## src/rtl/pixel_ram_arbiter_if.sv

```systemverilog
// ============================================================================
// Module   : pixel_ram_arbiter_if
// Purpose  : Display read, pixel write, clear control and RAM bus signals.
// Revision : 1.0 - initial release
// ============================================================================
`default_nettype none

interface pixel_ram_arbiter_if;
  logic        rdn;
  logic [8:0]  row_addr;
  logic [9:0]  col_addr;
  logic [11:0] pixel_data;
  logic        wr_valid;
  logic        wr_ready;
  logic [8:0]  wr_row;
  logic [9:0]  wr_col;
  logic [11:0] wr_data;
  logic        clear_start;
  logic [11:0] clear_color;
  logic        busy;
  logic        clear_done;
  logic [18:0] ram_addr;
  logic        ram_we;
  logic [11:0] ram_wdata;
  logic [11:0] ram_rdata;

  modport slave (
    input  rdn, row_addr, col_addr, wr_valid, wr_row, wr_col, wr_data,
           clear_start, clear_color, ram_rdata,
    output pixel_data, wr_ready, busy, clear_done, ram_addr, ram_we, ram_wdata
  );

  modport master (
    output rdn, row_addr, col_addr, wr_valid, wr_row, wr_col, wr_data,
           clear_start, clear_color, ram_rdata,
    input  pixel_data, wr_ready, busy, clear_done, ram_addr, ram_we, ram_wdata
  );
endinterface

`default_nettype wire

```

## src/rtl/pixel_ram_arbiter.sv

```systemverilog
// ============================================================================
// Module   : pixel_ram_arbiter
// Purpose  : Shares the single-port pixel RAM between display reads, a
//            buffered pixel write port and a full-frame clear sequencer.
// Revision : 1.0 - initial release
// ============================================================================
`default_nettype none

module pixel_ram_arbiter #(
  parameter int FIFO_DEPTH = 4,
  parameter int H_ACTIVE   = 640,
  parameter int V_ACTIVE   = 480
) (
  input wire                 vga_clk,
  input wire                 clrn,
  pixel_ram_arbiter_if.slave bus
);

  localparam int               PTR_W    = $clog2(FIFO_DEPTH);
  localparam int               CNT_W    = PTR_W + 1;
  localparam int               ENT_W    = 31;
  localparam logic [CNT_W-1:0] FULL_CNT = CNT_W'(FIFO_DEPTH);
  localparam logic [9:0]       COL_LAST = 10'(H_ACTIVE - 1);
  localparam logic [8:0]       ROW_LAST = 9'(V_ACTIVE - 1);
  localparam logic [10:0]      COL_LIM  = 11'(H_ACTIVE);
  localparam logic [9:0]       ROW_LIM  = 10'(V_ACTIVE);

  typedef enum logic [0:0] {
    ST_IDLE  = 1'b0,
    ST_CLEAR = 1'b1
  } state_t;

  state_t             state_q, state_d;
  logic [ENT_W-1:0]   fifo_q [FIFO_DEPTH];
  logic [ENT_W-1:0]   fifo_d [FIFO_DEPTH];
  logic [PTR_W-1:0]   wptr_q, wptr_d;
  logic [PTR_W-1:0]   rptr_q, rptr_d;
  logic [CNT_W-1:0]   count_q, count_d;
  logic [8:0]         clr_row_q, clr_row_d;
  logic [9:0]         clr_col_q, clr_col_d;
  logic [11:0]        clr_color_q, clr_color_d;
  logic [11:0]        pixel_q, pixel_d;
  logic               rd_pend_q, rd_pend_d;
  logic               done_q, done_d;
  logic [18:0]        last_addr_q, last_addr_d;

  logic               rd_grant;
  logic               clr_grant;
  logic               pop;
  logic               push;
  logic               wr_ready;
  logic               in_range;
  logic [ENT_W-1:0]   head;
  logic [18:0]        ram_addr;
  logic               ram_we;
  logic [11:0]        ram_wdata;

  // Reads are gated by clrn so every RAM-side output reads zero during reset.
  assign rd_grant  = clrn && !bus.rdn;
  assign clr_grant = !rd_grant && (state_q == ST_CLEAR);
  assign pop       = !rd_grant && (state_q == ST_IDLE) && (count_q != '0);
  assign wr_ready  = (state_q == ST_IDLE) && (count_q != FULL_CNT);
  assign in_range  = ({1'b0, bus.wr_row} < ROW_LIM) && ({1'b0, bus.wr_col} < COL_LIM);
  assign push      = bus.wr_valid && wr_ready && in_range;
  assign head      = fifo_q[rptr_q];

  always_comb begin
    ram_addr  = last_addr_q;
    ram_we    = 1'b0;
    ram_wdata = '0;
    if (rd_grant) begin
      ram_addr = {bus.row_addr, bus.col_addr};
    end else if (clr_grant) begin
      ram_addr  = {clr_row_q, clr_col_q};
      ram_we    = 1'b1;
      ram_wdata = clr_color_q;
    end else if (pop) begin
      ram_addr  = head[30:12];
      ram_we    = 1'b1;
      ram_wdata = head[11:0];
    end
  end

  always_comb begin
    state_d     = state_q;
    fifo_d      = fifo_q;
    wptr_d      = wptr_q;
    rptr_d      = rptr_q;
    count_d     = count_q;
    clr_row_d   = clr_row_q;
    clr_col_d   = clr_col_q;
    clr_color_d = clr_color_q;
    pixel_d     = pixel_q;
    rd_pend_d   = rd_grant;
    done_d      = 1'b0;
    last_addr_d = ram_addr;

    if (rd_pend_q) pixel_d = bus.ram_rdata;

    if (push) begin
      fifo_d[wptr_q] = {bus.wr_row, bus.wr_col, bus.wr_data};
      wptr_d         = wptr_q + PTR_W'(1);
    end
    if (pop) rptr_d = rptr_q + PTR_W'(1);
    if (push && !pop)      count_d = count_q + CNT_W'(1);
    else if (pop && !push) count_d = count_q - CNT_W'(1);

    case (state_q)
      ST_IDLE: begin
        // Clear start discards everything buffered, including a same-cycle push.
        if (bus.clear_start) begin
          state_d     = ST_CLEAR;
          clr_color_d = bus.clear_color;
          clr_row_d   = '0;
          clr_col_d   = '0;
          wptr_d      = '0;
          rptr_d      = '0;
          count_d     = '0;
        end
      end
      ST_CLEAR: begin
        if (clr_grant) begin
          if (clr_col_q == COL_LAST) begin
            clr_col_d = '0;
            if (clr_row_q == ROW_LAST) begin
              clr_row_d = '0;
              state_d   = ST_IDLE;
              done_d    = 1'b1;
            end else begin
              clr_row_d = clr_row_q + 9'd1;
            end
          end else begin
            clr_col_d = clr_col_q + 10'd1;
          end
        end
      end
      default: state_d = ST_IDLE;
    endcase
  end

  always_ff @(posedge vga_clk or negedge clrn) begin
    if (!clrn) begin
      state_q <= ST_IDLE;
      for (int i = 0; i < FIFO_DEPTH; i++) fifo_q[i] <= '0;
      wptr_q      <= '0;
      rptr_q      <= '0;
      count_q     <= '0;
      clr_row_q   <= '0;
      clr_col_q   <= '0;
      clr_color_q <= '0;
      pixel_q     <= '0;
      rd_pend_q   <= 1'b0;
      done_q      <= 1'b0;
      last_addr_q <= '0;
    end else begin
      state_q     <= state_d;
      fifo_q      <= fifo_d;
      wptr_q      <= wptr_d;
      rptr_q      <= rptr_d;
      count_q     <= count_d;
      clr_row_q   <= clr_row_d;
      clr_col_q   <= clr_col_d;
      clr_color_q <= clr_color_d;
      pixel_q     <= pixel_d;
      rd_pend_q   <= rd_pend_d;
      done_q      <= done_d;
      last_addr_q <= last_addr_d;
    end
  end

  assign bus.pixel_data = pixel_q;
  assign bus.wr_ready   = wr_ready;
  assign bus.busy       = (state_q == ST_CLEAR);
  assign bus.clear_done = done_q;
  assign bus.ram_addr   = ram_addr;
  assign bus.ram_we     = ram_we;
  assign bus.ram_wdata  = ram_wdata;

endmodule

`default_nettype wire

```

## src/flat_wrapper.sv

```systemverilog
// flat-port wrapper written by rule: the top's interface ports become plain ports
module pixel_ram_arbiter_flat 
#(
  parameter int FIFO_DEPTH = 4,
  parameter int H_ACTIVE   = 640,
  parameter int V_ACTIVE   = 480
)
  (vga_clk, clrn, bus_rdn, bus_row_addr, bus_col_addr, bus_wr_valid, bus_wr_row, bus_wr_col, bus_wr_data, bus_clear_start, bus_clear_color, bus_ram_rdata, bus_pixel_data, bus_wr_ready, bus_busy, bus_clear_done, bus_ram_addr, bus_ram_we, bus_ram_wdata);
  pixel_ram_arbiter_if bus_i ();
  input wire vga_clk;
  input wire clrn;
  input wire logic [$bits(bus_i.rdn)-1:0] bus_rdn;
  input wire logic [$bits(bus_i.row_addr)-1:0] bus_row_addr;
  input wire logic [$bits(bus_i.col_addr)-1:0] bus_col_addr;
  input wire logic [$bits(bus_i.wr_valid)-1:0] bus_wr_valid;
  input wire logic [$bits(bus_i.wr_row)-1:0] bus_wr_row;
  input wire logic [$bits(bus_i.wr_col)-1:0] bus_wr_col;
  input wire logic [$bits(bus_i.wr_data)-1:0] bus_wr_data;
  input wire logic [$bits(bus_i.clear_start)-1:0] bus_clear_start;
  input wire logic [$bits(bus_i.clear_color)-1:0] bus_clear_color;
  input wire logic [$bits(bus_i.ram_rdata)-1:0] bus_ram_rdata;
  output wire logic [$bits(bus_i.pixel_data)-1:0] bus_pixel_data;
  output wire logic [$bits(bus_i.wr_ready)-1:0] bus_wr_ready;
  output wire logic [$bits(bus_i.busy)-1:0] bus_busy;
  output wire logic [$bits(bus_i.clear_done)-1:0] bus_clear_done;
  output wire logic [$bits(bus_i.ram_addr)-1:0] bus_ram_addr;
  output wire logic [$bits(bus_i.ram_we)-1:0] bus_ram_we;
  output wire logic [$bits(bus_i.ram_wdata)-1:0] bus_ram_wdata;
  assign bus_i.rdn = bus_rdn;
  assign bus_i.row_addr = bus_row_addr;
  assign bus_i.col_addr = bus_col_addr;
  assign bus_i.wr_valid = bus_wr_valid;
  assign bus_i.wr_row = bus_wr_row;
  assign bus_i.wr_col = bus_wr_col;
  assign bus_i.wr_data = bus_wr_data;
  assign bus_i.clear_start = bus_clear_start;
  assign bus_i.clear_color = bus_clear_color;
  assign bus_i.ram_rdata = bus_ram_rdata;
  assign bus_pixel_data = bus_i.pixel_data;
  assign bus_wr_ready = bus_i.wr_ready;
  assign bus_busy = bus_i.busy;
  assign bus_clear_done = bus_i.clear_done;
  assign bus_ram_addr = bus_i.ram_addr;
  assign bus_ram_we = bus_i.ram_we;
  assign bus_ram_wdata = bus_i.ram_wdata;
  pixel_ram_arbiter #(.FIFO_DEPTH(FIFO_DEPTH), .H_ACTIVE(H_ACTIVE), .V_ACTIVE(V_ACTIVE)) u_core (.vga_clk(vga_clk), .clrn(clrn), .bus(bus_i));
endmodule
```

## config.mk

```make
export PLATFORM = ihp-sg13g2
export DESIGN_NAME = pixel_ram_arbiter_flat
export DESIGN_NICKNAME = d
export VERILOG_FILES = /design/src/rtl/pixel_ram_arbiter_if.sv /design/src/rtl/pixel_ram_arbiter.sv /design/src/flat_wrapper.sv
export SDC_FILE = /design/constraint.sdc
export NUM_CORES = 1
export LEC_CHECK = 0
export ABC_AREA = 1
export BUFFER_PORTS_ARGS = -buffer_cell sg13g2_buf_2
export CAP_MARGIN = 20
export CORE_MARGIN = 30
export CORE_UTILIZATION = 45
export CTS_CLUSTER_SIZE = 4
export DETAILED_ROUTE_END_ITERATION = 10
export HOLD_SLACK_MARGIN = 0.03
export PLACE_DENSITY = 0.69
export SYNTH_ARGS = -nofsm -noshare
export SYNTH_HDL_FRONTEND = slang
export SYNTH_SLANG_ARGS = --single-unit
```

## constraint.sdc

```tcl
create_clock -name vga_clk -period 1.1 [get_ports vga_clk]
set_input_delay 0.22 -clock vga_clk [delete_from_list [all_inputs] [get_ports vga_clk]]
set_output_delay 0.22 -clock vga_clk [all_outputs]
set_load 0.01 [all_outputs]
```

## ihp-sg13g2_excerpts/config.mk

```make
# Some lines of ihp-sg13g2/config.mk
# The design's config.mk overrides what is set with ?=.
export DONT_USE_CELLS += \
sg13g2_lgcp_1 \
sg13g2_sighold \
sg13g2_slgcp_1 \
sg13g2_dfrbp_2
export IO_PLACER_V ?= Metal2
export IO_PLACER_H ?= Metal3
export MIN_ROUTING_LAYER    ?= Metal2
export MAX_ROUTING_LAYER    ?= Metal5
```

## ihp-sg13g2_excerpts/tech.lef

```lef
# Some lines of ihp-sg13g2/lef/sg13g2_tech.lef
LAYER Metal1
  TYPE ROUTING ;
  DIRECTION HORIZONTAL ;
  PITCH 0.42 ;
  WIDTH 0.16 ;
END Metal1
LAYER Metal2
  TYPE ROUTING ;
  DIRECTION VERTICAL ;
  PITCH 0.48 ;
  WIDTH 0.20 ;
END Metal2
LAYER Metal3
  TYPE ROUTING ;
  DIRECTION HORIZONTAL ;
  PITCH 0.42 ;
  WIDTH 0.20 ;
END Metal3
LAYER Metal4
  TYPE ROUTING ;
  DIRECTION VERTICAL ;
  PITCH 0.48 ;
  WIDTH 0.20 ;
END Metal4
LAYER Metal5
  TYPE ROUTING ;
  DIRECTION HORIZONTAL ;
  PITCH 0.42 ;
  WIDTH 0.20 ;
END Metal5
# Some lines of ihp-sg13g2/lef/sg13g2_stdcell.lef
SITE CoreSite
  CLASS CORE ;
  SIZE 0.48 BY 3.78 ;
END CoreSite
```

## ihp-sg13g2_excerpts/setRC.tcl

```tcl
# Some lines of ihp-sg13g2/setRC.tcl
# Resistance in kohm and capacitance in pF, per um of wire. Final timing uses extracted values instead.
set_layer_rc -layer Metal2 -resistance 2.53519E-03 -capacitance 1.69121E-04
set_layer_rc -layer Metal3 -resistance 1.54329E-03 -capacitance 1.82832E-04
set_layer_rc -layer Metal4 -resistance 6.31424E-04 -capacitance 1.66454E-04
set_layer_rc -layer Metal5 -resistance 6.84051E-04 -capacitance 8.57431E-05
set_wire_rc -signal -resistance 2.07259E-03 -capacitance 1.73072E-04
set_wire_rc -clock -resistance 2.48603E-03 -capacitance 1.44812E-04
```

## ihp-sg13g2_excerpts/cells.lib

```liberty
/* An excerpt, not the whole library; the values are those that the flow read. It holds, for a
   selection of cell families, the type with the most total area after synthesis of run 1. Some
   cells of the worst setup path after synthesis of run 1 are included. Some of that path's arcs
   have their delay table, with only the index points near the path's slews and loads. Of an arc's
   conditions, only those that set its delay on the path are kept. Everything else is left out. */
/* ihp-sg13g2/lib/sg13g2_stdcell_typ_1p20V_25C.lib */
library (sg13g2_stdcell_typ_1p20V_25C) {
  delay_model : table_lookup;
  capacitive_load_unit (1,pf);
  leakage_power_unit : "1pW";
  time_unit : "1ns";
  voltage_unit : "1V";
  input_threshold_pct_fall : 50;
  input_threshold_pct_rise : 50;
  nom_temperature : 25;
  nom_voltage : 1.2;
  output_threshold_pct_fall : 50;
  output_threshold_pct_rise : 50;
  slew_lower_threshold_pct_fall : 20;
  slew_lower_threshold_pct_rise : 20;
  slew_upper_threshold_pct_fall : 80;
  slew_upper_threshold_pct_rise : 80;
  operating_conditions (sg13g2_stdcell_typ_1p20V_25C) {
    process : 1;
    temperature : 25;
    voltage : 1.2;
  }
  lu_table_template (TIMING_DELAY_7x7ds1) {
    variable_1 : input_net_transition;
    variable_2 : total_output_net_capacitance;
  }
  cell (sg13g2_a21oi_1) {
    area : 9.072;
    cell_leakage_power : 114.477;
    pin (Y) {
      direction : "output";
      function : "!((A1*A2)+B1)";
      max_capacitance : 0.3;
    }
    pin (A1) {
      direction : "input";
      capacitance : 0.00301392;
    }
    pin (A2) {
      direction : "input";
      capacitance : 0.00304949;
    }
    pin (B1) {
      direction : "input";
      capacitance : 0.00287829;
    }
  }
  cell (sg13g2_buf_8) {
    area : 23.5872;
    pin (X) {
      direction : "output";
      function : "A";
      max_capacitance : 2.4;
      timing () {
        related_pin : "A";
        timing_sense : positive_unate;
        timing_type : combinational;
        cell_fall (TIMING_DELAY_7x7ds1) {
          index_1 ("0.0186, 0.0966, 0.174");
          index_2 ("0.001, 0.1872, 0.312");
          values ( \
            "0.0630408, 0.128584, 0.164302", \
            "0.100198, 0.166951, 0.202729", \
            "0.124937, 0.193854, 0.229647" \
          );
        }
      }
    }
    pin (A) {
      direction : "input";
      capacitance : 0.00856578;
    }
  }
  cell (sg13g2_dfrbpq_1) {
    area : 48.9888;
    cell_leakage_power : 510.516;
    pin (Q) {
      direction : "output";
      function : "IQ";
      max_capacitance : 0.3;
    }
    pin (CLK) {
      direction : "input";
      capacitance : 0.00276968;
    }
    pin (D) {
      direction : "input";
      capacitance : 0.00141962;
    }
    pin (RESET_B) {
      direction : "input";
      capacitance : 0.00508666;
    }
    ff (IQ,IQN) {
      clear : "RESET_B'";
      clocked_on : "CLK";
      next_state : "D";
    }
  }
  cell (sg13g2_inv_1) {
    area : 5.4432;
    pin (Y) {
      direction : "output";
      function : "!(A)";
      max_capacitance : 0.3;
      timing () {
        related_pin : "A";
        timing_sense : negative_unate;
        timing_type : combinational;
        cell_rise (TIMING_DELAY_7x7ds1) {
          index_1 ("0.0186, 0.0966");
          index_2 ("0.001, 0.0234");
          values ( \
            "0.0205647, 0.0848969", \
            "0.0398334, 0.127379" \
          );
        }
      }
    }
    pin (A) {
      direction : "input";
      capacitance : 0.00286745;
    }
  }
  cell (sg13g2_inv_2) {
    area : 7.2576;
    pin (Y) {
      direction : "output";
      function : "!(A)";
      max_capacitance : 0.6;
      timing () {
        related_pin : "A";
        timing_sense : negative_unate;
        timing_type : combinational;
        cell_rise (TIMING_DELAY_7x7ds1) {
          index_1 ("0.0186, 0.0966");
          index_2 ("0.001, 0.0468");
          values ( \
            "0.0178818, 0.0843021", \
            "0.0336635, 0.126716" \
          );
        }
      }
    }
    pin (A) {
      direction : "input";
      capacitance : 0.00567488;
    }
  }
  cell (sg13g2_nand2_1) {
    area : 7.2576;
    cell_leakage_power : 81.2456;
    pin (Y) {
      direction : "output";
      function : "!(A*B)";
      max_capacitance : 0.3;
    }
    pin (A) {
      direction : "input";
      capacitance : 0.00288593;
    }
    pin (B) {
      direction : "input";
      capacitance : 0.00297812;
    }
  }
  cell (sg13g2_nand3_1) {
    area : 9.072;
    pin (Y) {
      direction : "output";
      function : "!(A*B*C)";
      max_capacitance : 0.3;
      timing () {
        related_pin : "A";
        timing_sense : negative_unate;
        timing_type : combinational;
        cell_fall (TIMING_DELAY_7x7ds1) {
          index_1 ("0.0186, 0.0966");
          index_2 ("0.001, 0.0234");
          values ( \
            "0.0439296, 0.180243", \
            "0.0694206, 0.217081" \
          );
        }
      }
    }
    pin (A) {
      direction : "input";
      capacitance : 0.00287977;
    }
    pin (B) {
      direction : "input";
      capacitance : 0.00300949;
    }
    pin (C) {
      direction : "input";
      capacitance : 0.00297917;
    }
  }
  cell (sg13g2_nor2_1) {
    area : 7.2576;
    pin (Y) {
      direction : "output";
      function : "!(A+B)";
      max_capacitance : 0.3;
      timing () {
        related_pin : "B";
        timing_sense : negative_unate;
        timing_type : combinational;
        cell_rise (TIMING_DELAY_7x7ds1) {
          index_1 ("0.0186, 0.0966");
          index_2 ("0.001, 0.0234");
          values ( \
            "0.0354437, 0.167884", \
            "0.0583183, 0.203188" \
          );
        }
      }
    }
    pin (A) {
      direction : "input";
      capacitance : 0.00304068;
    }
    pin (B) {
      direction : "input";
      capacitance : 0.00291906;
    }
  }
  cell (sg13g2_nor2_2) {
    area : 10.8864;
    pin (Y) {
      direction : "output";
      function : "!(A+B)";
      max_capacitance : 0.3;
      timing () {
        related_pin : "B";
        timing_sense : negative_unate;
        timing_type : combinational;
        cell_fall (TIMING_DELAY_7x7ds1) {
          index_1 ("0.0186, 0.0966");
          index_2 ("0.001, 0.0234, 0.039");
          values ( \
            "0.0197571, 0.0476104, 0.0650549", \
            "0.0386333, 0.0870498, 0.10944" \
          );
        }
      }
    }
    pin (A) {
      direction : "input";
      capacitance : 0.00580332;
    }
    pin (B) {
      direction : "input";
      capacitance : 0.00560432;
    }
  }
  cell (sg13g2_o21ai_1) {
    area : 9.072;
    cell_leakage_power : 126.64;
    pin (Y) {
      direction : "output";
      function : "!((A1+A2)*B1)";
      max_capacitance : 0.3;
      timing () {
        related_pin : "B1";
        timing_sense : negative_unate;
        timing_type : combinational;
        when : "(!A1 * A2)";
        cell_rise (TIMING_DELAY_7x7ds1) {
          index_1 ("0.0186, 0.0966");
          index_2 ("0.001, 0.0234");
          values ( \
            "0.0262113, 0.103863", \
            "0.049992, 0.147256" \
          );
        }
      }
    }
    pin (A1) {
      direction : "input";
      capacitance : 0.00337155;
    }
    pin (A2) {
      direction : "input";
      capacitance : 0.0033406;
    }
    pin (B1) {
      direction : "input";
      capacitance : 0.00320963;
    }
  }
}
```

# [Word-level counts from Yosys, hierarchy flattened]
# Index checks and enable logic that the tools add are counted.
[word_totals] output_inout_bits=47 inputBits=79 wordCells=97 reg_bits=196
[classes] reduce_logical=19 n_mux=43 add_sub_neg=6 eq_ne=6 order_cmp=5 bitwise=3
[ops] op="$bwmux 124" count=1
[ops] op="$mux 31" count=3
[ops] op="$bmux 31 s2" count=1
[ops] op="$demux 31 s2" count=1
[ops] op="$mux 19" count=3
[ops] op="$mux 12" count=3
[ops] op="$mux 9" count=4
[ops] op="$mux 10" count=3
[ops] op="$pmux 10 s2" count=1
[ops] op="$pmux 9 s2" count=1
[ops] op="$mux 2" count=6
[ops] op="$mux 3" count=4
[ops] op="$logic_and 1x1->1" count=11
[ops] op="$mux 1" count=11
[ops] op="$add 10x1->10 const B" count=1
[ops] op="$eq 10x10->1 const B" count=1
[ops] op="$lt 10x10->1 const B" count=1
[ops] op="$add 9x1->9 const B" count=1
[ops] op="$eq 9x9->1 const B" count=1
[ops] op="$lt 9x9->1 const B" count=1
[ops] op="$ge 3x3->1 const B" count=2
[ops] op="$ne 2x2->1 const B" count=3
[ops] op="$not 2->3" count=2
[ops] op="$add 2x1->2 const B" count=2
[ops] op="10 further kinds" count=14

# [Longest topological paths before layout]
# Gate-level depths: netlist of run 1.
[logic_depth] word_depth=10 ltp_mapped=12 mapped_depth_nobuf=10

# [Least setup slack after synthesis of run 1]
# OpenSTA, ideal clock, no wires.
[synth_path] kind="input-to-output" startpoint="input port clrn" endpoint="output port bus_ram_wdata[10]" t_arrival_ns=0.924 setup_slack_ns=-0.044 n_path_buf=3 t_required_ns=0.880 path_stages=10 path_cell_list="inv_2 > nor2_2 > buf_8 > nor2_1 > nand2_1 > inv_1 > buf_2 > buf_2 > nand3_1 > o21ai_1"
[synth_via] elab_chain_len=7
[synth_lines] element="start, declared" line="flat_wrapper.sv:11" rtl="input wire clrn;"
[synth_lines] element="$logic_and 1x1->1 (*)" line="pixel_ram_arbiter.sv:59" rtl="assign rd_grant = clrn && !bus.rdn;"
[synth_lines] element="$logic_not 1->1" line="pixel_ram_arbiter.sv:60, pixel_ram_arbiter.sv:61"
[synth_lines] element="$logic_and 1x1->1 (2 in series)" line="pixel_ram_arbiter.sv:61" rtl="assign pop = !rd_grant && (state_q == ST_IDLE) && (count_q != '0);"
[synth_lines] element="$mux 12" line="pixel_ram_arbiter.sv:77" rtl="end else if (pop) begin"
[synth_lines] element="$mux 12" line="pixel_ram_arbiter.sv:73" rtl="end else if (clr_grant) begin"
[synth_lines] element="$mux 12 (*)" line="pixel_ram_arbiter.sv:71" rtl="if (rd_grant) begin"
[synth_lines] element="end, declared" line="flat_wrapper.sv:28" rtl="output wire logic [$bits(bus_i.ram_wdata)-1:0] bus_ram_wdata;"
# Mark *: on every way between the ends. The rest lies on a longest branch, timed or not.

# [Worst setup path in the final report of run 1]
[layout_path] startpoint="register u_core.rptr_q[0]" endpoint="output port bus_ram_addr[12]"
[layout_via] elab_chain_len=7
[layout_lines] element="start, declared" line="pixel_ram_arbiter.sv:37" rtl="logic [PTR_W-1:0] rptr_q, rptr_d;"
[layout_lines] element="start signal, assigned" line="pixel_ram_arbiter.sv:159" rtl="rptr_q <= rptr_d;"
[layout_lines] element="$not 2->3 (implied by the code)" line="pixel_ram_arbiter.sv:65" rtl="assign head = fifo_q[rptr_q];"
[layout_lines] element="$bmux 31 s2" line="pixel_ram_arbiter.sv:65"
[layout_lines] element="$mux 31 (implied by the code) (2 in series)" line="pixel_ram_arbiter.sv:65"
[layout_lines] element="$mux 19" line="pixel_ram_arbiter.sv:77"
[layout_lines] element="$mux 19" line="pixel_ram_arbiter.sv:73"
[layout_lines] element="$mux 19" line="pixel_ram_arbiter.sv:71"
[layout_lines] element="end, declared" line="flat_wrapper.sv:26" rtl="output wire logic [$bits(bus_i.ram_addr)-1:0] bus_ram_addr;"
# Every way passes these cells. The select of a mux whose other input is x is not followed.

# [Cells and area after synthesis of run 1, for the excerpt's cell types]
[synth_cell_usage] lib_cell="dfrbpq_1" count=196 total_area_um2=9601.8
[synth_cell_usage] lib_cell="o21ai_1" count=189 total_area_um2=1714.6
[synth_cell_usage] lib_cell="nand2_1" count=185 total_area_um2=1342.7
[synth_cell_usage] lib_cell="a21oi_1" count=86 total_area_um2=780.2
[synth_cell_usage] lib_cell="inv_1" count=103 total_area_um2=560.6
[synth_cell_usage] lib_cell="nand3_1" count=43 total_area_um2=390.1
[synth_cell_usage] lib_cell="buf_8" count=15 total_area_um2=353.8
[synth_cell_usage] lib_cell="nor2_1" count=36 total_area_um2=261.3
[synth_cell_usage] lib_cell="nor2_2" count=10 total_area_um2=108.9
[synth_cell_usage] lib_cell="inv_2" count=6 total_area_um2=43.5
[synth_cell_usage] lib_cell="types not in the excerpt (20)" count=170 total_area_um2=1872.2
[synth_cell_usage] lib_cell="total" count=1039 total_area_um2=17029.7

# [Cell delays on the worst setup path before layout of run 1]
# OpenSTA, ideal clock, no wires.
[synth_launch] kind="input-to-output" port_arrival_ns=0.2200
[synth_arcs] lib_cell="inv_2" pins="A -> Y" edges="fall -> rise" in_slew_ns=0.0000 output_load_pF=0.0058 arc_delay_ns=0.0204 t_out_ns=0.2404
[synth_arcs] lib_cell="nor2_2" pins="B -> Y" edges="rise -> fall" in_slew_ns=0.0159 output_load_pF=0.0084 arc_delay_ns=0.0281 t_out_ns=0.2684
[synth_arcs] lib_cell="buf_8" pins="A -> X" edges="fall -> fall" in_slew_ns=0.0203 output_load_pF=0.0242 arc_delay_ns=0.0720 t_out_ns=0.3404
[synth_arcs] lib_cell="nor2_1" pins="B -> Y" edges="fall -> rise" in_slew_ns=0.0247 output_load_pF=0.0029 arc_delay_ns=0.0487 t_out_ns=0.3892
[synth_arcs] lib_cell="nand2_1" pins="A -> Y" edges="rise -> fall" in_slew_ns=0.0446 output_load_pF=0.0131 arc_delay_ns=0.0919 t_out_ns=0.4811
[synth_arcs] lib_cell="inv_1" pins="A -> Y" edges="fall -> rise" in_slew_ns=0.0878 output_load_pF=0.0058 arc_delay_ns=0.0557 t_out_ns=0.5368
[synth_arcs] lib_cell="buf_2" pins="A -> X" edges="rise -> rise" in_slew_ns=0.0449 output_load_pF=0.0298 arc_delay_ns=0.1131 t_out_ns=0.6499
[synth_arcs] lib_cell="buf_2" pins="A -> X" edges="rise -> rise" in_slew_ns=0.0716 output_load_pF=0.0292 arc_delay_ns=0.1251 t_out_ns=0.7750
[synth_arcs] lib_cell="nand3_1" pins="A -> Y" edges="rise -> fall" in_slew_ns=0.0709 output_load_pF=0.0031 arc_delay_ns=0.0746 t_out_ns=0.8496
[synth_arcs] lib_cell="o21ai_1" pins="B1 -> Y" edges="fall -> rise" in_slew_ns=0.0596 output_load_pF=0.0100 arc_delay_ns=0.0740 t_out_ns=0.9237
[synth_path_end] t_arrival_ns=0.9237 t_required_ns=0.8800 setup_slack_ns=-0.0437

==> reports/metrics.yaml, run 1 <==
status: "complete, but fails checks"
violations: "max-fanout violations, negative setup slack"
ant_nets: 0
yosysSeqAreaShare_pct: 56.38
die_width_um: 254.5
grt_pass1_vias: 8897
relSlewSlack_pct: 89.64
wire_per_inst_um: 29.70
ys_types: 30
cts-root-buf: "buf_8"
row_count: 51
worst_pin_slew_ns: 0.2597
hpwl_um: 30160
drv_fanout: 1
maxCapViolCount: 0
gp_congestion: 0.5497
postSynthCellCount: 1039
cts_made_buffers: 49
fin_area_sq_um: 24860
drt-total-wl_um: 44070
first_pass_iters: 5
grt_max_degree: 17
cts_tree: "built"
startpoint_type: "register"
clock_latency_ns: 0.37
h-tree-depth: 5
drive_gt1_share_pct: 30.53
nets: 1561
nWellTaps: 0
fin_crit_ns: 1.693
grt_pass1_wl_um: 62920
timing.fmax_ghz: 0.5908
drt_iter0_markers: 566
slew_viol_final: 0
placed_area_sq_um: 19580
finalCritPeriodShare_pct: 153.9
initial_utilization_pct: 45.55
critPathCaptureType: "output port"
grtUsageTotal_pct: 8.399
ys.warnings.count: 1
drc: 0
layout_setup_ws_ns: -0.5927
rrSetupSlack_ns: -0.59
required_ns: 0.88
n_antenna_cell: 0
syn-num-nets: 1118
vias: 9032
cp.arrival_ns: 1.47
p_leak_nw: 1036
min_path_type: "in2reg"
area_delta_synth_final_pct: 45.97
clock_skew_ns: 0.005941
layout_common_cells: "dfrbpq_1 (192), o21ai_1 (189), buf_2 (153)"
ys_ff_latch: 196
rsz0062_at_grt: "true"
core-area_sq_um: 37380
dp_cells: 1323
synth_area_per_cell_sq_um: 16.39
top_level_ports: 126
layout_commonest_cell: "dfrbpq_1"
fill_cells: 1643
seqCellArea_sq_um: 9609
power_density_nw_per_um2: 734.7
gr-total-overflow: 0
crit_path_max_fanout: 3
crit_type: "reg2out"
worst_hold_slack_ns: 0.06012
die_height_um: 254.5
finalHoldViolations: 0
via_per_inst: 6.086
multi_input_area_sq_um: 6316
finalSetupViolations: 204
layout.cells.non_filler: 1484
max-vdd-ir-drop_mv: 14.15
cts_buffer_depth: 3
antenna_found_initial: 0
syn-cell-area_sq_um: 17030
portBuffers: 125
clock_sinks: 196
clk_pin_slew_ns: 0.03
dieArea_sq_um: 64790
## metrics by stage
stage | util [%] | setup slack, ns | TNS, ns | power [W]
finish | 66.50 | -0.5927 | -56.40 | 0.01826
global placement | 52.33 | -0.2651 | -31.16 | 0.01147
global route | 66.50 | -0.7145 | -71.31 | 0.01873
floorplan | - | -0.01722 | -0.06536 | 0.01081
CTS | 62.98 | -0.6071 | -36.63 | 0.01817
detailed placement | 52.37 | -0.3091 | -37.23 | 0.01150
## critical path: stages, from the launching register on
cell and delay [ns]:
dfrbpq_2 0.24, buf_8 0.11, buf_16 0.07, buf_2 0.08, buf_8 0.07, buf_2 0.07
nand2b_1 0.05, nand3_1 0.04, a21oi_1 0.06, nand3b_1 0.13, buf_1 0.09, buf_2 0.09
## what timing repair did
action                     4_1_cts  5_1_grt
resized for setup              165      163
setup endpoints to repair      183      206
hold endpoints to repair        30        1
pin swaps                       62       66
setup buffers                   73       32
hold buffers                    30        1
## power breakdown
| part | internal [W] | switching, W |
|---|---|---|
| registers | 0.0101 | 0.000165 |
| clock network | 0.00433 | 0.00220 |
| logic | 0.000708 | 0.000775 |
| total | 0.0151 | 0.00314 |
## registers in the layout, summed over array words and instances (netlist names)
name and flops:
u_core.bus.busy 1, u_core.bus.clear_done 1, u_core.bus.pixel_data 12, u_core.clr_col_q 10, u_core.clr_color_q 12, u_core.clr_row_q 9
u_core.count_q 3, u_core.fifo_q 124, u_core.last_addr_q 19, u_core.rd_pend_q 1, u_core.rptr_q 2, u_core.wptr_q 2
## kinds of logic (layout without fill, tap and decap cells)
family                    count (synthesis)  in the layout  share of synthesized area (%)
DFF                                     196            196                          56.38
buffers and inverters                   177            622                          8.779
muxes                                    12             12                          1.279
xor gates and xnor gates                  2              2                         0.1705
and+or+nand+nor                         356            356                          17.09
AOI/OAI and AO/OA                       296            296                          16.30
## layer usage
layer	track usage [%]	routed length (um)	vias up
Metal1	-	-	4482
Metal2	21.69	23670	4249
Metal3	12.41	17330	301
Metal4	0.5371	3067	0
Metal5	0	0	-
## final timing paths
kind / startpoint / end / depth (start not counted)
min: bus_col_addr[5] / u_core.last_addr_q[5] / 3
min reg2reg: u_core.fifo_q[77] / u_core.fifo_q[77] / 2
max in group asynchronous: clrn / u_core.last_addr_q[15] / 5
min in group asynchronous: clrn / u_core.clr_color_q[6] / 2
max: u_core.rptr_q[0] / bus_ram_addr[12] / 11
max reg2reg: u_core.rptr_q[0] / u_core.last_addr_q[12] / 19
## area by class of cell
type | count | share of cell area [%]
Timing Repair Buffer | 458 | 27.09
Clock inverter | 4 | 0.08758
Sequential cell | 196 | 38.65
Clock buffer | 49 | 6.051
Multi-Input combinational cell | 666 | 25.41
Inverter | 111 | 2.708
## cells in the mapped netlist, drive strengths merged
| cell | number | area (sq um) |
|---|---|---|
| dfrbpq | 196 | 9602 |
| nand2 | 193 | 1430 |
| o21ai | 189 | 1715 |
| inv | 111 | 640.5 |
| a21oi | 89 | 823.7 |
| buf | 66 | 854.6 |
| nor2 | 46 | 370.1 |
| nand3 | 43 | 390.1 |
| nand2b | 41 | 377.4 |
| nor3 | 18 | 177.8 |
| mux2 | 12 | 217.7 |
| a221oi | 11 | 159.7 |
| a22oi | 6 | 65.09 |
| nand3b | 6 | 76.20 |
| nor2b | 6 | 58.06 |
| nand4 | 2 | 21.77 |
| xnor2 | 2 | 29.03 |
| a21o | 1 | 12.70 |
| and2 | 1 | 9.072 |
Note: power is estimated with default switching activity, not from simulation.
==> run 2: changes to the inputs <==
--- a/config.mk
+++ b/config.mk
@@ -14,6 +14,7 @@
 export DETAILED_ROUTE_END_ITERATION = 10
 export HOLD_SLACK_MARGIN = 0.03
 export PLACE_DENSITY = 0.69
+export SETUP_SLACK_MARGIN = 0.3
 export SYNTH_ARGS = -nofsm -noshare
 export SYNTH_HDL_FRONTEND = slang
 export SYNTH_SLANG_ARGS = --single-unit
==> run 2 against run 1 <==
- the flow still finishes with violations (max-fanout violations, negative setup slack)
- combinational power is essentially flat
- register-to-register slack better by 0.02 ns
- cell area increased by 0.28%
- highest routed layer unchanged
==> reports/metrics.yaml, run 2 (same netlist as run 1, synthesis figures left out) <==
status: "complete, but fails checks"
violations: "max-fanout violations, negative setup slack"
grt_pass1_wl_um: 60540
drv_fanout: 1
clock_latency_ns: 0.37
portBuffers: 125
cts_buffer_depth: 3
p_leak_nw: 1038
max-vdd-ir-drop_mv: 15.21
setup_tns_ns: -42.46
dieArea_sq_um: 64790
required_ns: 1.36
first_pass_iters: 4
fill_cells: 1642
die_width_um: 254.5
grt_pass1_vias: 8604
crit_chain: "buf_16 > buf_16 > nand2_2 > a21o_1 > nand3_1 > nand2_2 > o21ai_1 > buf_1 > buf_1 > buf_2 > buf_2 > buf_2 > buf_2 > buf_1 > buf_2 > buf_2 > buf_1"
row_count: 51
cts_hold_buf: 24
startpoint_type: "register"
layout_setup_ws_ns: -0.5768
placed_area_sq_um: 19690
crit_family: "buffers and inverters"
relSlewSlack_pct: 89.78
cp.arrival_ns: 1.93
finalCritPeriodShare_pct: 152.4
nets: 1549
critical-path-slowest-cell: "dfrbpq_2"
initial_utilization_pct: 45.55
preCtsSetupSlack_ns: -0.2716
n_antenna_cell: 0
largest_register: "u_core.fifo_q"
worst_pin_slew_ns: 0.2562
layout_common_cells: "dfrbpq_1 (190), o21ai_1 (189), buf_2 (184)"
critPathLaunch: "u_core.rptr_q[0]"
ant_nets: 0
h-tree-depth: 5
gp_congestion: 0.5547
timing.fmax_ghz: 0.5964
multi_input_area_sq_um: 6445
via_per_inst: 6.067
crit_buf_inv: 12
crit_top_cell: "buf_2"
wire_per_inst_um: 29.02
slew_viol_final: 0
largest_reg_flops: 124
wl_metal2_um: 23100
slowest_delay_ns: 0.24
fin_crit_ns: 1.677
drc: 0
core-area_sq_um: 37380
die_height_um: 254.5
vias: 8943
clk_pin_slew_ns: 0.03
crit_path_max_fanout: 6
clock_sinks: 196
dr_wl_metal4_um: 2606
power_density_nw_per_um2: 733.5
finalSetupViolations: 200
hpwl_um: 30270
worstHoldStart: "bus_col_addr[8]"
critPathCaptureType: "register"
drt-total-wl_um: 42780
seqCellArea_sq_um: 9613
area_delta_synth_final_pct: 46.39
antenna_found_initial: 0
fin_area_sq_um: 24930
drt_iter0_markers: 573
utilization_pct: 66.69
cts_made_buffers: 49
cts-root-buf: "buf_8"
total_power_w: 0.01829
nWellTaps: 0
wl_metal3_um: 17070
top_level_ports: 126
grt_max_degree: 17
rsz0062_at_grt: "true"
r2r-start: "u_core.rptr_q[0]"
layout_commonest_cell: "dfrbpq_1"
min_path_type: "in2reg"
drive_gt1_share_pct: 35.21
clock_skew_ns: 0.005664
finalHoldViolations: 0
crit_type: "reg2reg"
cts_tree: "built"
maxCapViolCount: 0
gr-total-overflow: 0
grtUsageTotal_pct: 8.084
top_regs: "u_core.fifo_q: 124 flops, u_core.last_addr_q: 19 flops"
-- run 2: changes by cell type in the layout (fill, tap and decap cells not counted), moves of 6 or more --
| cell | delta |
|---|---|
| buf_1 | -41 |
| dlygate4sd3_1 | -7 |
| buf_8 | +6 |
| buf_2 | +31 |
| a21oi_2 | +16 |
| a21oi_1 | -16 |
-- run 2: report_power, final --
part / switching (W) / internal, W / total (W)
sequential: 0.000160 / 0.0101 / 0.0103
combinational: 0.000761 / 0.000717 / 0.00148
clock: 0.00221 / 0.00435 / 0.00656
-- run 2: metal layers --
layer   part of all wire [%]  global-route usage [%]  vias to the layer above
Metal2                    54                   21.27                     4160
Metal4                   6.1                  0.2056                        0
Metal1                     -                       -                     4462
Metal3                    40                   11.88                      321
Metal5                     0                       0                        -
-- run 2: worst paths after layout --
path	to	slack, ns	cells past startpoint
min in group asynchronous	u_core.clr_col_q[1]	0.37	3
min	u_core.last_addr_q[8]	0.05	3
max reg2reg	u_core.last_addr_q[0]	-0.58	17
min reg2reg	u_core.fifo_q[122]	0.29	2
max	u_core.last_addr_q[0]	-0.58	17
max in group asynchronous	u_core.last_addr_q[16]	0.31	6
-- run 2: what timing repair did --
action                                 4_1_cts  5_1_grt
setup endpoints to repair                  328      340
setup buffers                               50       37
gates resized for setup                    120      223
endpoints found under the hold margin       27        3
pin swaps                                   60       63
-- run 2: worst register-to-register path: stages, from the launching register on --
cell	delay [ns]
dfrbpq_2	0.24
buf_16	0.11
buf_16	0.08
nand2_2	0.06
a21o_1	0.15
nand3_1	0.05
nand2_2	0.07
o21ai_1	0.10
buf_1	0.09
buf_1	0.06
buf_2	0.07
buf_2	0.07
buf_2	0.06
buf_2	0.06
buf_1	0.07
buf_2	0.08
buf_2	0.07
buf_1	0.06
-- run 2: final cells by class --
class | count | area share, %
Sequential cell | 196 | 38.56
Timing Repair Buffer | 446 | 26.69
Multi-Input combinational cell | 666 | 25.85
Clock buffer | 51 | 6.092
Inverter | 111 | 2.722
Clock inverter | 4 | 0.08734
-- run 2: through the flow --
stage | hold WS (ns) | instances
5_1_grt | 0.01854 | 1474
6_report | 0.04648 | 1474
3_3_place_gp | 0.2738 | 1308
4_1_cts | 0.02012 | 1437
2_1_floorplan | 0.2640 | 1039
3_5_place_dp | 0.2793 | 1308
==> run 3: changes to the inputs <==
--- a/config.mk
+++ b/config.mk
@@ -9,11 +9,11 @@
 export BUFFER_PORTS_ARGS = -buffer_cell sg13g2_buf_2
 export CAP_MARGIN = 20
 export CORE_MARGIN = 30
-export CORE_UTILIZATION = 45
+export CORE_UTILIZATION = 51
 export CTS_CLUSTER_SIZE = 4
 export DETAILED_ROUTE_END_ITERATION = 10
 export HOLD_SLACK_MARGIN = 0.03
-export PLACE_DENSITY = 0.69
+export PLACE_DENSITY = 0.77
 export SETUP_SLACK_MARGIN = 0.3
 export SYNTH_ARGS = -nofsm -noshare
 export SYNTH_HDL_FRONTEND = slang
==> run 3 against run 2 <==
- the flow still finishes with violations (max-fanout violations, negative setup slack)
- die area down 9.1%
- fmax fell by 11%
- worst hold slack is essentially flat
- clock-buffer cell count fell by 1
- global-route usage grew 1.7 points
- clock skew up 0.0041 ns
- first-iteration DRC count grew 79%
- critical path depth rose by 2
- combinational power is 22% higher
- core utilization grew 13 points
==> reports/metrics.yaml, run 3 (same netlist as run 1, synthesis figures left out) <==
gr-total-overflow: 0
finalHoldViolations: 0
relSlewSlack_pct: 89.93
area_delta_synth_final_pct: 54.40
cts-root-buf: "buf_8"
critPathLaunch: "u_core.count_q[1]"
layout_commonest_cell: "o21ai_1"
fin_crit_ns: 1.891
crit_path_max_fanout: 3
cts_made_buffers: 49
slew_viol_final: 0
ant_nets: 0
dieArea_sq_um: 58920
startpoint_type: "register"
finalSetupViolations: 208
clock_latency_ns: 0.39
layout_setup_ws_ns: -0.7907
cts_tree: "built"
total_power_w: 0.01880
cts_buffer_depth: 3
h-tree-depth: 5
nets: 1632
seqCellArea_sq_um: 9616
clk_pin_slew_ns: 0.03
maxCapViolCount: 0
portBuffers: 125
cp.arrival_ns: 2.16
critPathCaptureType: "register"
crit_type: "reg2reg"
wire_per_inst_um: 35.02
worst_pin_slew_ns: 0.2525
endpoint: "u_core.last_addr_q[1]"
setup_tns_ns: -80.37
via_per_inst: 6.676
grt_pass1_wl_um: 65640
p_leak_nw: 745.7
layout_common_cells: "o21ai_1 (189), dfrbpq_1 (188), buf_2 (181)"
die_width_um: 242.7
rrSetupSlack_ns: -0.79
multi_input_area_sq_um: 6492
required_ns: 1.37
status: "complete, but fails checks"
grt_max_degree: 17
antenna_found_initial: 0
min_path_type: "in2reg"
violations: "max-fanout violations, negative setup slack"
preCtsSetupSlack_ns: -0.3154
finalCritPeriodShare_pct: 171.9
rr_worst_depth: 19
rsz0062_at_grt: "true"
grtUsageTotal_pct: 9.749
grt_pass1_vias: 9026
drt_iter0_markers: 1027
largest_register: "u_core.fifo_q"
nWellTaps: 0
n_antenna_cell: 0
vias: 10388
drive_gt1_share_pct: 35.35
clock_skew_ns: 0.009744
initial_utilization_pct: 51.46
hpwl_um: 28300
top_regs: "u_core.fifo_q: 124 flops, u_core.last_addr_q: 19 flops"
utilization_pct: 79.45
top_level_ports: 126
drt-total-wl_um: 54500
drc: 0
clock_sinks: 196
power_density_nw_per_um2: 715.1
worst_r2r_endpoint: "u_core.last_addr_q[1]"
first_pass_iters: 5
max-vdd-ir-drop_mv: 7.583
gp_congestion: 0.5447
drv_fanout: 1
timing.fmax_ghz: 0.5289
row_count: 48
core-area_sq_um: 33090
die_height_um: 242.7
r2r-start: "u_core.count_q[1]"
largest_reg_flops: 124
fill_cells: 1037
run 3: layout make-up:
cell class	instances	area share, %
multi-input combinational	666	24.69
timing repair buffer	529	30.27
clock inverter	4	0.08280
clock buffer	50	5.748
inverter	111	2.636
sequential	196	36.57
run 3: worst max-delay path, cell delays in order (launching register included):
cell and delay [ns]:
dfrbpq_2 0.19, nor2_2 0.09, nand2_2 0.08, buf_2 0.09, nor3_2 0.11, buf_1 0.11, buf_1 0.10, buf_8 0.08
a221oi_1 0.09, nand2_1 0.10, buf_1 0.09, buf_1 0.06, buf_1 0.07, buf_1 0.07, buf_1 0.07, buf_1 0.09
buf_1 0.08, buf_1 0.07, buf_1 0.08, buf_1 0.07
run 3: timing repair:
action,in CTS,in global routing
gates resized for setup,217,205
endpoints found under the hold margin,28,2
setup buffers,113,58
endpoints found under the setup margin,327,330
hold buffers,23,1
pin swaps,50,77
cloned,0,0
run 3: routing by layer:
| metal | track usage [%] | up-vias | wire length [um] |
|---|---|---|---|
| Metal5 | 0 | - | 41 |
| Metal4 | 1.096 | 10 | 6664 |
| Metal3 | 13.34 | 779 | 19520 |
| Metal2 | 26.06 | 4979 | 28270 |
| Metal1 | - | 4620 | - |
run 3: stage by stage:
stage | instance area, sq um | hold slack (ns) | std cells
detailed placement | 19600 | 0.2775 | 1307
floorplan | 17550 | 0.2640 | 1039
CTS | 24140 | 0.01735 | 1497
finish | 26290 | 0.04640 | 1556
global route | 26290 | 0.02533 | 1556
global placement | 19580 | 0.2735 | 1305
run 3: report_power, final:
part	total, W	switching, W	internal [W]
sequential	0.0103	0.000205	0.0101
clock	0.00671	0.00237	0.00435
combinational	0.00180	0.000946	0.000850
run 3: worst min path at each step:
stage	start	to	slack, ns	cells after the start
3_5_place_dp	u_core.fifo_q[111]	u_core.fifo_q[111]	0.28	2
3_3_place_gp	u_core.fifo_q[87]	u_core.fifo_q[87]	0.27	2
2_1_floorplan	u_core.fifo_q[84]	u_core.fifo_q[84]	0.26	2
4_1_cts	bus_row_addr[8]	u_core.last_addr_q[18]	0.02	3
6_report	bus_col_addr[0]	u_core.last_addr_q[0]	0.05	3
5_1_grt	bus_col_addr[0]	u_core.last_addr_q[0]	0.03	3
